$ cat config.mk
export PLATFORM = asap7
export DESIGN_NAME = processador_param
export DESIGN_NICKNAME = d
export VERILOG_FILES = /design/src/rtl/processador_pkg.sv /design/src/rtl/divisor_seq.sv /design/src/rtl/processador_param.sv
export SDC_FILE = /design/constraint.sdc
export NUM_CORES = 1
export LEC_CHECK = 0
export ABC_CLOCK_PERIOD_IN_PS = 1430
export BUFFER_PORTS_ARGS = -buffer_cell BUFx3_ASAP7_75t_R
export CAP_MARGIN = 40
export CORE_UTILIZATION = 40
export CORNER = BC
export CTS_BUF_LIST = BUFx4_ASAP7_75t_R BUFx8_ASAP7_75t_R BUFx16f_ASAP7_75t_R
export CTS_CLUSTER_DIAMETER = 5
export DETAILED_ROUTE_END_ITERATION = 10
export GPL_TIMING_DRIVEN = 0
export PLACE_DENSITY = 0.57
export SLEW_MARGIN = 0
export SYNTH_ARGS = -nofsm -noshare
export SYNTH_HDL_FRONTEND = slang
export SYNTH_SLANG_ARGS = --single-unit
$ cat constraint.sdc
# times in ps, capacitances in fF
create_clock -name clk -period 1430 [get_ports clk]
set_input_delay 71.5 -clock clk [delete_from_list [all_inputs] [get_ports clk]]
set_output_delay 71.5 -clock clk [all_outputs]
set_load 2 [all_outputs]
$ cat src/rtl/processador_pkg.sv
// Shared definitions for the parameterised processor core.
//   - opcode_t : 4-bit operation codes carried in instr[MSB -: OP_W]
//   - state_t  : control FSM states (single-cycle ops vs. iterative divide)
//   - flags_t  : status flags reported alongside each result
//   - FIELD_*  : field index of each register specifier; the field starts at
//                bit FIELD_x*AW, where AW = log2(NREGS)
package processador_pkg;

  localparam int OP_W     = 4;
  localparam int FIELD_RB = 0;
  localparam int FIELD_RA = 1;
  localparam int FIELD_RD = 2;
  localparam int FIELD_OP = 3;

  typedef enum logic [3:0] {
    OP_ADD = 4'h0,
    OP_SUB = 4'h1,
    OP_MUL = 4'h2,
    OP_DIV = 4'h3,
    OP_MOD = 4'h4,
    OP_AND = 4'h5,
    OP_OR  = 4'h6,
    OP_XOR = 4'h7,
    OP_NOT = 4'h8,
    OP_GT  = 4'h9,
    OP_GE  = 4'hA,
    OP_LT  = 4'hB,
    OP_LE  = 4'hC,
    OP_EQ  = 4'hD,
    OP_LDI = 4'hE,
    OP_NOP = 4'hF
  } opcode_t;

  typedef enum logic {
    ST_IDLE = 1'b0,
    ST_DIV  = 1'b1
  } state_t;

  typedef struct packed {
    logic zero;
    logic carry;
    logic ovf;
    logic div0;
  } flags_t;

endpackage

$ cat src/rtl/divisor_seq.sv
// Iterative restoring divider, one quotient bit per clock.
//   start     : load operands (single-cycle pulse)
//   dividend  : numerator, sampled on start
//   divisor   : denominator, sampled on start
//   done      : high during the cycle whose rising edge completes the last step;
//               quotient/remainder are valid in that same cycle
//   quotient  : result of the final step (combinational)
//   remainder : remainder of the final step (combinational)
//   div0      : latched divisor was zero
// Dividing by zero needs no special case: every trial subtraction succeeds,
// so the quotient fills with ones and the remainder collects the dividend.
module divisor_seq #(
  parameter int WIDTH = 8
) (
  input  logic             clk,
  input  logic             rst_n,
  input  logic             start,
  input  logic [WIDTH-1:0] dividend,
  input  logic [WIDTH-1:0] divisor,
  output logic             done,
  output logic [WIDTH-1:0] quotient,
  output logic [WIDTH-1:0] remainder,
  output logic             div0
);

  localparam int CW = $clog2(WIDTH);

  logic             busy;
  logic [CW-1:0]    count;
  logic [WIDTH-1:0] q_r, rem_r, dvs_r;
  logic [WIDTH:0]   rem_shift;
  logic [WIDTH-1:0] trial, q_next, rem_next;
  logic             fits;

  // NOTE: every variable assigned in always_comb gets a value on every path
  // (here unconditionally first), otherwise synthesis infers a latch.
  always_comb begin
    rem_shift = {rem_r, q_r[WIDTH-1]};
    fits      = (rem_shift >= {1'b0, dvs_r});
    // When the trial fits, the true difference is below dvs_r, so the low
    // WIDTH bits hold it exactly.
    trial     = rem_shift[WIDTH-1:0] - dvs_r;
    rem_next  = fits ? trial : rem_shift[WIDTH-1:0];
    q_next    = {q_r[WIDTH-2:0], fits};
  end

  assign done      = busy && (count == CW'(WIDTH - 1));
  assign quotient  = q_next;
  assign remainder = rem_next;
  assign div0      = (dvs_r == '0);

  // NOTE: state registers use non-blocking assignments so every flop samples
  // pre-edge values regardless of statement order.
  always_ff @(posedge clk or negedge rst_n) begin
    if (!rst_n) begin
      busy  <= 1'b0;
      count <= '0;
      q_r   <= '0;
      rem_r <= '0;
      dvs_r <= '0;
    end else if (start) begin
      busy  <= 1'b1;
      count <= '0;
      q_r   <= dividend;
      rem_r <= '0;
      dvs_r <= divisor;
    end else if (busy) begin
      q_r   <= q_next;
      rem_r <= rem_next;
      count <= count + 1'b1;
      if (done) busy <= 1'b0;
    end
  end

endmodule

$ cat src/rtl/processador_param.sv
// Parameterised register-file processor core.
//   clk, rst_n        : clock, asynchronous active-low reset
//   instr_valid/ready : instruction handshake; ready is low only while dividing
//   instr             : {op[3:0], rd, ra, rb}, MSB first
//   imm               : LDI immediate, sampled at acceptance
//   res_valid         : one-cycle pulse after result/flags are updated
//   result, *_flag    : last result and its flags, held between pulses
//   dbg_addr/dbg_data : combinational register-file read port
// Single-cycle ops write back on the acceptance edge; DIV/MOD hand off to
// divisor_seq and write back WIDTH edges later.
module processador_param
  import processador_pkg::*;
#(
  parameter int WIDTH = 8,
  parameter int NREGS = 8
) (
  input  logic                              clk,
  input  logic                              rst_n,
  input  logic                              instr_valid,
  output logic                              instr_ready,
  input  logic [OP_W+3*$clog2(NREGS)-1:0]   instr,
  input  logic [WIDTH-1:0]                  imm,
  output logic                              res_valid,
  output logic [WIDTH-1:0]                  result,
  output logic                              zero_flag,
  output logic                              carry_flag,
  output logic                              overflow_flag,
  output logic                              div0_flag,
  input  logic [$clog2(NREGS)-1:0]          dbg_addr,
  output logic [WIDTH-1:0]                  dbg_data
);

  localparam int AW = $clog2(NREGS);

  opcode_t          op;
  logic [AW-1:0]    rd, ra, rb;
  logic [WIDTH-1:0] regs [NREGS];
  logic [WIDTH-1:0] a, b;

  assign op = opcode_t'(instr[FIELD_OP*AW +: OP_W]);
  assign rd = instr[FIELD_RD*AW +: AW];
  assign ra = instr[FIELD_RA*AW +: AW];
  assign rb = instr[FIELD_RB*AW +: AW];
  assign a  = regs[ra];
  assign b  = regs[rb];

  assign dbg_data = regs[dbg_addr];

  state_t state_q, state_d;
  logic   accept, is_div, start_div;

  assign instr_ready = (state_q == ST_IDLE);
  assign accept      = instr_valid && instr_ready;
  assign is_div      = (op == OP_DIV) || (op == OP_MOD);
  assign start_div   = accept && is_div;

  // Single-cycle ALU
  logic [WIDTH:0]     sum, diff;
  logic [2*WIDTH-1:0] prod;
  logic [WIDTH-1:0]   alu_res;
  logic               alu_carry, alu_ovf;

  always_comb begin
    sum       = {1'b0, a} + {1'b0, b};
    diff      = {1'b0, a} - {1'b0, b};
    prod      = {{WIDTH{1'b0}}, a} * {{WIDTH{1'b0}}, b};
    alu_res   = '0;
    alu_carry = 1'b0;
    alu_ovf   = 1'b0;
    case (op)
      OP_ADD: begin
        alu_res   = sum[WIDTH-1:0];
        alu_carry = sum[WIDTH];
        alu_ovf   = (a[WIDTH-1] == b[WIDTH-1]) && (sum[WIDTH-1] != a[WIDTH-1]);
      end
      OP_SUB: begin
        alu_res   = diff[WIDTH-1:0];
        alu_carry = diff[WIDTH];  // borrow, i.e. a < b
        alu_ovf   = (a[WIDTH-1] != b[WIDTH-1]) && (diff[WIDTH-1] != a[WIDTH-1]);
      end
      OP_MUL: begin
        alu_res   = prod[WIDTH-1:0];
        alu_carry = |prod[2*WIDTH-1:WIDTH];
      end
      OP_AND:  alu_res = a & b;
      OP_OR:   alu_res = a | b;
      OP_XOR:  alu_res = a ^ b;
      OP_NOT:  alu_res = ~a;
      OP_GT:   alu_res = WIDTH'(a >  b);
      OP_GE:   alu_res = WIDTH'(a >= b);
      OP_LT:   alu_res = WIDTH'(a <  b);
      OP_LE:   alu_res = WIDTH'(a <= b);
      OP_EQ:   alu_res = WIDTH'(a == b);
      OP_LDI:  alu_res = imm;
      default: alu_res = '0;  // DIV/MOD come from the divider, NOP writes nothing
    endcase
  end

  // Iterative divider
  logic             div_done, div_zero;
  logic [WIDTH-1:0] div_q, div_r;

  divisor_seq #(.WIDTH(WIDTH)) u_div (
    .clk       (clk),
    .rst_n     (rst_n),
    .start     (start_div),
    .dividend  (a),
    .divisor   (b),
    .done      (div_done),
    .quotient  (div_q),
    .remainder (div_r),
    .div0      (div_zero)
  );

  // Control FSM
  always_comb begin
    state_d = state_q;
    case (state_q)
      ST_IDLE: if (start_div) state_d = ST_DIV;
      ST_DIV:  if (div_done)  state_d = ST_IDLE;
      default: state_d = ST_IDLE;
    endcase
  end

  always_ff @(posedge clk or negedge rst_n) begin
    if (!rst_n) state_q <= ST_IDLE;
    else        state_q <= state_d;
  end

  // Writeback selection: divider completion and a single-cycle accept are
  // mutually exclusive because accept needs IDLE and done needs DIV.
  logic [AW-1:0]    rd_q;
  logic             mod_q;
  logic             wr_en;
  logic [AW-1:0]    wr_addr;
  logic [WIDTH-1:0] wr_data;
  flags_t           wr_flags, flags_q;

  always_comb begin
    wr_en    = 1'b0;
    wr_addr  = rd;
    wr_data  = alu_res;
    wr_flags = '0;
    if (div_done) begin
      wr_en         = 1'b1;
      wr_addr       = rd_q;
      wr_data       = mod_q ? div_r : div_q;
      wr_flags.div0 = div_zero;
    end else if (accept && !is_div && (op != OP_NOP)) begin
      wr_en          = 1'b1;
      wr_flags.carry = alu_carry;
      wr_flags.ovf   = alu_ovf;
    end
    wr_flags.zero = (wr_data == '0);
  end

  // NOTE: the register file is reset like ordinary flops because the core
  // must power up with every register reading zero; this rules out mapping
  // it onto a RAM macro.
  always_ff @(posedge clk or negedge rst_n) begin
    if (!rst_n) begin
      for (int i = 0; i < NREGS; i++) regs[i] <= '0;
      result    <= '0;
      flags_q   <= '0;
      res_valid <= 1'b0;
      rd_q      <= '0;
      mod_q     <= 1'b0;
    end else begin
      res_valid <= 1'b0;
      if (start_div) begin
        rd_q  <= rd;
        mod_q <= (op == OP_MOD);
      end
      if (wr_en) begin
        regs[wr_addr] <= wr_data;
        result        <= wr_data;
        flags_q       <= wr_flags;
        res_valid     <= 1'b1;
      end
    end
  end

  assign zero_flag     = flags_q.zero;
  assign carry_flag    = flags_q.carry;
  assign overflow_flag = flags_q.ovf;
  assign div0_flag     = flags_q.div0;

endmodule

==> results of run 1 <==
where the power goes:
| part | internal [mW] | switching, mW | leakage, nW |
|---|---|---|---|
| logic | 0.179 | 0.174 | 98.6 |
| registers | 0.0870 | 0.0000570 | 13.2 |
| clock network | 0.0205 | 0.0413 | 1.12 |
logic make-up (layout without fill, tap and decap cells):
kind of cell,Yosys count,count (layout)
AOI/OAI and AO/OA,344,344
buffers and inverters,221,278
DFF,110,110
other,1,110
adders and majority gates,65,65
and+or+nand+nor,498,498
xor gates and xnor gates,62,62
per-layer routing:
metal	share of wire	wire length (um)	global-route usage	vias to the layer above
M1	-	-	-	4527
M2	0.39	1669	0.2544	7266
M3	0.51	2205	0.2257	691
M4	0.078	337	0.01866	75
M5	0.021	90	0.02241	0
M6	0	0	0	0
M7	0	0	0	-
cell type report:
| type | instances | area, sq um |
|---|---|---|
| Buffer | 78 | 6.882 |
| Clock buffer | 11 | 1.123 |
| Fill cell | 2167 | 218.0 |
| Tie cell | 110 | 4.811 |
| Inverter | 143 | 6.299 |
| Tap cell | 146 | 4.257 |
| Multi-Input combinational cell | 969 | 103.6 |
| Clock inverter | 4 | 0.7873 |
| Sequential cell | 110 | 41.70 |
| Timing Repair Buffer | 42 | 4.141 |
cells in the final DEF, fill, tap and decap left out, types with 50 or more instances in the layout:
master	count
AND2x2	130
DFFASRHQNx1	110
TIEHIx1	110
OA211x2	100
BUFx3	51
NOR2x1	91
INVx1	140
OR3x1	63
AO21x1	149
XNOR2x2	50
BUFx2	58
NAND2x1	137
worst paths after layout:
| path | slack [ps] | cells after the start | endpoint | from |
|---|---|---|---|---|
| setup / recovery | 761 | 25 | carry_flag$_DFFE_PN0P_ | instr[4] |
| hold / removal | 14 | 1 | u_div.dvs_r[4]$_DFFE_PN0P_ | rst_n |
| setup reg to reg | 763 | 23 | carry_flag$_DFFE_PN0P_ | regs[34]$_DFFE_PN0P_ |
| hold reg to reg | 48 | 1 | state_q$_DFF_PN0_ | state_q$_DFF_PN0_ |
| max in group asynchronous | 1303 | 3 | regs[48]$_DFFE_PN0P_ | rst_n |
| min in group clk | 30 | 2 | rd_q[0]$_DFFE_PN0P_ | instr[6] |
metrics by stage:
| stage | cells | power, mW | setup slack (ps) | instance area [sq um] |
|---|---|---|---|---|
| finish | 1613 | 0.5019 | 761.4 | 173.6 |
| global route | 1613 | 0.5222 | 739.5 | 173.6 |
| CTS | 1613 | 0.5038 | 757.7 | 173.6 |
| detailed placement | 1598 | 0.4426 | 703.5 | 171.7 |
| global placement | 1596 | 0.4419 | 702.1 | 171.1 |
| floorplan | 1410 | 0.4061 | 777.9 | 163.3 |
state kept, by name, summed over array words and instances (netlist names):
name / count
regs: 64
result: 8
u_div.dvs_r: 8
u_div.q_r: 8
u_div.rem_r: 8
rd_q: 3
u_div.count: 3
carry_flag: 1
div0_flag: 1
mod_q: 1
overflow_flag: 1
res_valid: 1
state_q: 1
u_div.busy: 1
zero_flag: 1
critical path: cells and delay by family:
family	cells	cell delay, ps
adders and majority gates	6	220
and+or+nand+nor	5	131
xor gates and xnor gates	2	57
buffers and inverters	5	90
AOI/OAI and AO/OA	7	141
==> flow_summary_export.csv, run 1 <==
group,metric,value,unit
timing,fmax,1496,MHz
global_routing,gr-total-overflow,0,
global_routing,grt_pass1_vias,11070,
setup_path,crit_path_start_kind,"input pin",
clock_tree,cts.clk_slew.worst_paths,27,ps
yosys,synthTopCellsByCount,"149 x AO21x1, 140 x INVx1, 137 x NAND2x1",
clock_tree,tritoncts,"done",
setup_path,cp_slowest_stage_delay,54,ps
route,wl_per_cell,2.667,um
route,drtIter0Drc,302,
die,start_util,0.4049,
yosys,synth-seq-area-share,0.2630,
yosys,netlist_area,158.6,sq um
clock_tree,cts_resized,0,
timing,slew_violations,0,
yosys,synth_async_sr_flop_share,1.000,
yosys,netlist.area_leader.share,0.2630,
run,max_cap_violations,0,
route,drc,0,
setup_path,cp.required,1482,ps
die,die_area,480.0,sq um
finish,area_growth,9.507,%
timing,layout_min_cycle_time,668.6,ps
route,vias_per_cell,7.786,
yosys,synth_xor_area_frac,0.06289,
clock_tree,cts_setup_buffers,0,
placement,port_buffers,40,
clock_tree,numCtsBuffers,9,
setup_path,critPathCaptureType,"flip-flop",
setup_path,crit_fanout,10,
timing,rsz0062_at_grt,"no",
yosys,yosys_register_bits,110,
die,ioPinCount,49,
timing,hold_ws,14.06,ps
power_and_ir_drop,ir_worst_vdd,3.722,mV
power_and_ir_drop,powerDensity,2890,nW/um^2
timing,setup_violations,0,
timing,finalCritPeriodShare,0.4676,
clock_tree,clk_latency,55,ps
clock_tree,cts_max_level,3,
finish,nNetsFinal,1533,
die,rows,73,
yosys,syn_inst,1301,
global_routing,grtUsageTotal,0.1075,
finish,final_util,0.4433,
yosys,synth_simple_gate_area_share,0.2801,
timing,hold_viol,0,
timing,tightest_slew,123.9,ps
route,ant_nets,0,
die,core,391.7,sq um
global_routing,grt_pass1_wl,6399,um
yosys,synth_fa_ha_area_frac,0.07356,
setup_path,worst_path_max_delay_cell,"FAx1",
global_routing,grt_max_degree,50,
yosys,ys_top_cells_by_area,"DFFASRHQNx1 26%, AO21x1 8.2%, NAND2x1 7.6%",
yosys,ys.flop_type,"DFFASRHQNx1",
yosys,yosysUniqueCellTypes,46,
route,vias,12560,
die,dieHeight,21.91,um
route,firstDrtPassIters,4,
run_status,status,"finished, final reports clean",
placement,dp.final_hpwl,3319,um
clock_tree,hold_buffers,0,
finish,diodes,0,
timing,clock_skew,5.775,ps
route,drt_wl_total,4302,um
clock_tree,clk_path_buf_depth,2,
die,fp.dieW,21.91,um
timing,slew_headroom,0.6128,
setup_path,worstSetupPathType,"in -> reg",
yosys,synth_area_per_cell,0.1219,sq um
setup_path,critPathMostFrequentCell,"FAx1",
yosys,yosysTopAreaCell,"DFFASRHQNx1",
clock_tree,numClockSinks,110,
power_and_ir_drop,leakage,113.0,nW
yosys,synth_warnings,1,
finish,layout-drive-gt1-share,0.3429,
placement,gp_congestion,0.6172,
yosys,post-synth-top-count-cell,"AO21x1",
clock_tree,ctsRootBufferMaster,"BUFx4",
yosys,synth_compound_area_frac,0.2371,
hold_path,min_path_type,"in -> async",
timing,setup_tns,0,ps
setup_path,arrival,720,ps
yosys,synth_comb_area_leader,"simple AND/OR/NAND/NOR gates",
Power figures use the tool's default switching activity.
==> run 2, diff against run 1 <==
--- a/config.mk
+++ b/config.mk
@@ -5,7 +5,7 @@
 export SDC_FILE = /design/constraint.sdc
 export NUM_CORES = 1
 export LEC_CHECK = 0
-export ABC_CLOCK_PERIOD_IN_PS = 1430
+export ABC_CLOCK_PERIOD_IN_PS = 680
 export BUFFER_PORTS_ARGS = -buffer_cell BUFx3_ASAP7_75t_R
 export CAP_MARGIN = 40
 export CORE_UTILIZATION = 40
==> constraint.sdc (replaced) <==
# times in ps, capacitances in fF
create_clock -name clk -period 680 [get_ports clk]
set_input_delay 34 -clock clk [delete_from_list [all_inputs] [get_ports clk]]
set_output_delay 34 -clock clk [all_outputs]
set_load 2 [all_outputs]
==> run 2 against run 1 <==
Net effect: die area unchanged; worst setup slack got worse by 740 ps; largest cell class unchanged; critical path depth decreased by 2; sequential share of layout area decreased by 0.16 points; final cell count increased by 0.87%; combinational power increased by 110%; critical path type is now reg -> reg; clock power increased by 110%; hold slack got worse by 8.7 ps; core utilization increased by 0.29 points; sequential power increased by 110%; non-clock buffer count increased by 14.
==> flow_summary_export.csv, run 2 (synthesized netlist as in run 1, its figures left out) <==
group,metric,value,unit
finish,regMostFlops,"regs",
setup_path,crit_fanout,10,
die,die_area,480.0,sq um
clock_tree,clk_latency,55,ps
finish,multiInputGateArea,103.6,sq um
clock_tree,cts.clk_slew.worst_paths,25,ps
global_routing,grt_pass1_vias,11090,
global_routing,grt.m3_usage,0.2259,
finish,diodes,0,
die,core,391.7,sq um
setup_path,worstSetupPathType,"reg -> reg",
finish,final_util,0.4462,
global_routing,grtUsageTotal,0.1077,
hold_path,holdCritStartpoint,"instr[8]",
setup_path,arrival,710,ps
finish,final_common_cell,"AO21x1",
route,drc,0,
die,start_util,0.4049,
global_routing,top_usage_layer,"M2",
power_and_ir_drop,switching_power,0.4547,mW
timing,finalCritPeriodShare,0.9679,
power_and_ir_drop,powerDensity,6107,nW/um^2
route,ant_nets,0,
timing,tightest_slew,119.3,ps
power_and_ir_drop,p_seq_frac,0.171,
timing,setup_violations,0,
global_routing,gr-total-overflow,0,
finish,layout-drive-gt1-share,0.3491,
route,firstDrtPassIters,4,
power_and_ir_drop,ir_worst_vdd,7.814,mV
placement,gp_congestion,0.6172,
global_routing,grt_util_m4,0.01866,
timing,clock_skew,5.514,ps
route,drtIter0Drc,325,
timing,rsz0062_at_grt,"no",
global_routing,grt_pass1_wl,6408,um
route,drt_wl_total,4306,um
setup_path,cp.required,732,ps
global_routing,grt_max_degree,50,
run,max_cap_violations,0,
finish,mostFrequentLayoutCells,"149 x AO21x1, 140 x INVx1, 137 x NAND2x1",
die,dieHeight,21.91,um
run_status,status,"finished, final reports clean",
finish,nNetsFinal,1547,
timing,layout_min_cycle_time,658.2,ps
setup_path,cp_slowest_stage_delay,57,ps
finish,regArea,41.70,sq um
timing,hold_viol,0,
setup_path,reg2reg_from,"regs[34]$_DFFE_PN0P_",
setup_path,critPathCaptureType,"flip-flop",
die,fp.dieW,21.91,um
setup_path,worst_path_max_delay_cell,"FAx1",
die,ioPinCount,49,
timing,fmax,1519,MHz
setup_path,critPathLaunch,"regs[34]$_DFFE_PN0P_",
timing,slew_violations,0,
setup_path,crit_path_start_kind,"flip-flop",
global_routing,grt_use_m2,0.2546,
power_and_ir_drop,power_frac_comb,0.707,
finish,area_growth,10.22,%
setup_path,cp_num_buf_inv,2,
placement,port_buffers,40,
setup_path,cp_top_family,"adder cells",
finish,largest_reg_flops,64,
placement,place_area,171.7,sq um
finish,nFillCells,2170,
clock_tree,clk_path_buf_depth,2,
finish,final_area,174.8,sq um
clock_tree,ctsRootBufferMaster,"BUFx4",
clock_tree,numClockSinks,110,
die,rows,73,
power_and_ir_drop,power_frac_clock,0.122,
clock_tree,tritoncts,"done",
timing,slew_headroom,0.6273,
setup_path,critPathMostFrequentCell,"FAx1",
route,vias_per_cell,7.752,
placement,dp.final_hpwl,3319,um
power_and_ir_drop,p_int,0.6126,mW
clock_tree,cts_resized,0,
clock_tree,cts_max_level,3,
power_and_ir_drop,switching_share,0.4260,
setup_path,crit_chain,"NAND2x1 > OA211x2 > OR3x1 > AND2x2 > BUFx2 > NAND2x1 > FAx1 > XNOR2x2 > FAx1 > FAx1 > FAx1 > INVx1 > FAx1 > MAJx2 > AO21x1 > OA21x2 > XNOR2x2 > OR5x1 > AO221x1 > AO31x2 > OR5x1 > AO21x1 > AO21x2",
clock_tree,numCtsBuffers,9,
route,wl_per_cell,2.647,um
route,vias,12610,
power_and_ir_drop,leakage,114.0,nW
hold_path,min_path_type,"in -> reg",
[run 2: cell count changes in the layout (fill, tap and decap cells not counted), sizes merged]
cell / previous run / this run
BUF: 131 / 145
[run 2: worst paths after layout]
path,depth (start not counted),end,slack [ps]
max in group asynchronous,5,regs[48]$_DFFE_PN0P_,591
hold / removal,3,rd_q[2]$_DFFE_PN0P_,5
setup reg to reg,23,carry_flag$_DFFE_PN0P_,22
setup / recovery,23,carry_flag$_DFFE_PN0P_,22
hold reg to reg,1,state_q$_DFF_PN0_,49
min in group asynchronous,4,u_div.rem_r[3]$_DFFE_PN0P_,11
[run 2: routing by layer]
metal	vias up	routed length (um)
M7	-	0
M5	2	91
M6	0	0
M3	680	2208
M1	4553	-
M2	7311	1682
M4	66	324
[run 2: power by group through the flow]
stage               Clock [mW]  Combinational (mW)  Sequential [mW]
floorplan                    0               0.665            0.189
global placement             0               0.739            0.190
detailed placement           0               0.742            0.189
CTS                      0.132               0.745            0.183
global route             0.139               0.789            0.183
finish                   0.130               0.755            0.183
[run 2: timing repair]
action,4_1_cts,5_1_grt
hold buffers,5,1
setup endpoints to repair,0,1
hold endpoints to repair,16,1
setup buffers,0,8
[run 2: cell type report]
type,instances,area share
inverters,143,0.03604
plain buffers,78,0.03937
repair buffers,56,0.03020
flip-flops and latches,110,0.2386
clock buffers,11,0.006423
tie cells,110,0.02753
multi-input cells,969,0.5930
well taps,146,0.02436
clock inverters,4,0.004505
[run 2: worst register-to-register path, delay by kind of cell, from the launching register on]
kind	cells	stage delay, ps
adder cells (fa/ha/maj)	6	220
AND/OR/NAND/NOR	6	142
AO/OA/AOI/OAI	7	141
flip-flops	1	55
XOR/XNOR	2	52
buffers and inverters	2	47
[run 2: per-stage QoR]
stage	TNS, ps	setup slack (ps)	power, mW	hold WS [ps]	cells
3_3_place_gp	-10.41	-10.41	0.9292	47.34	1596
6_report	0	21.84	1.067	5.329	1627
3_5_place_dp	-9.001	-9.001	0.9306	37.63	1598
2_1_floorplan	0	65.41	0.8540	17.10	1410
4_1_cts	0	7.694	1.060	0.6068	1618
5_1_grt	0	0.9037	1.111	0.9286	1627
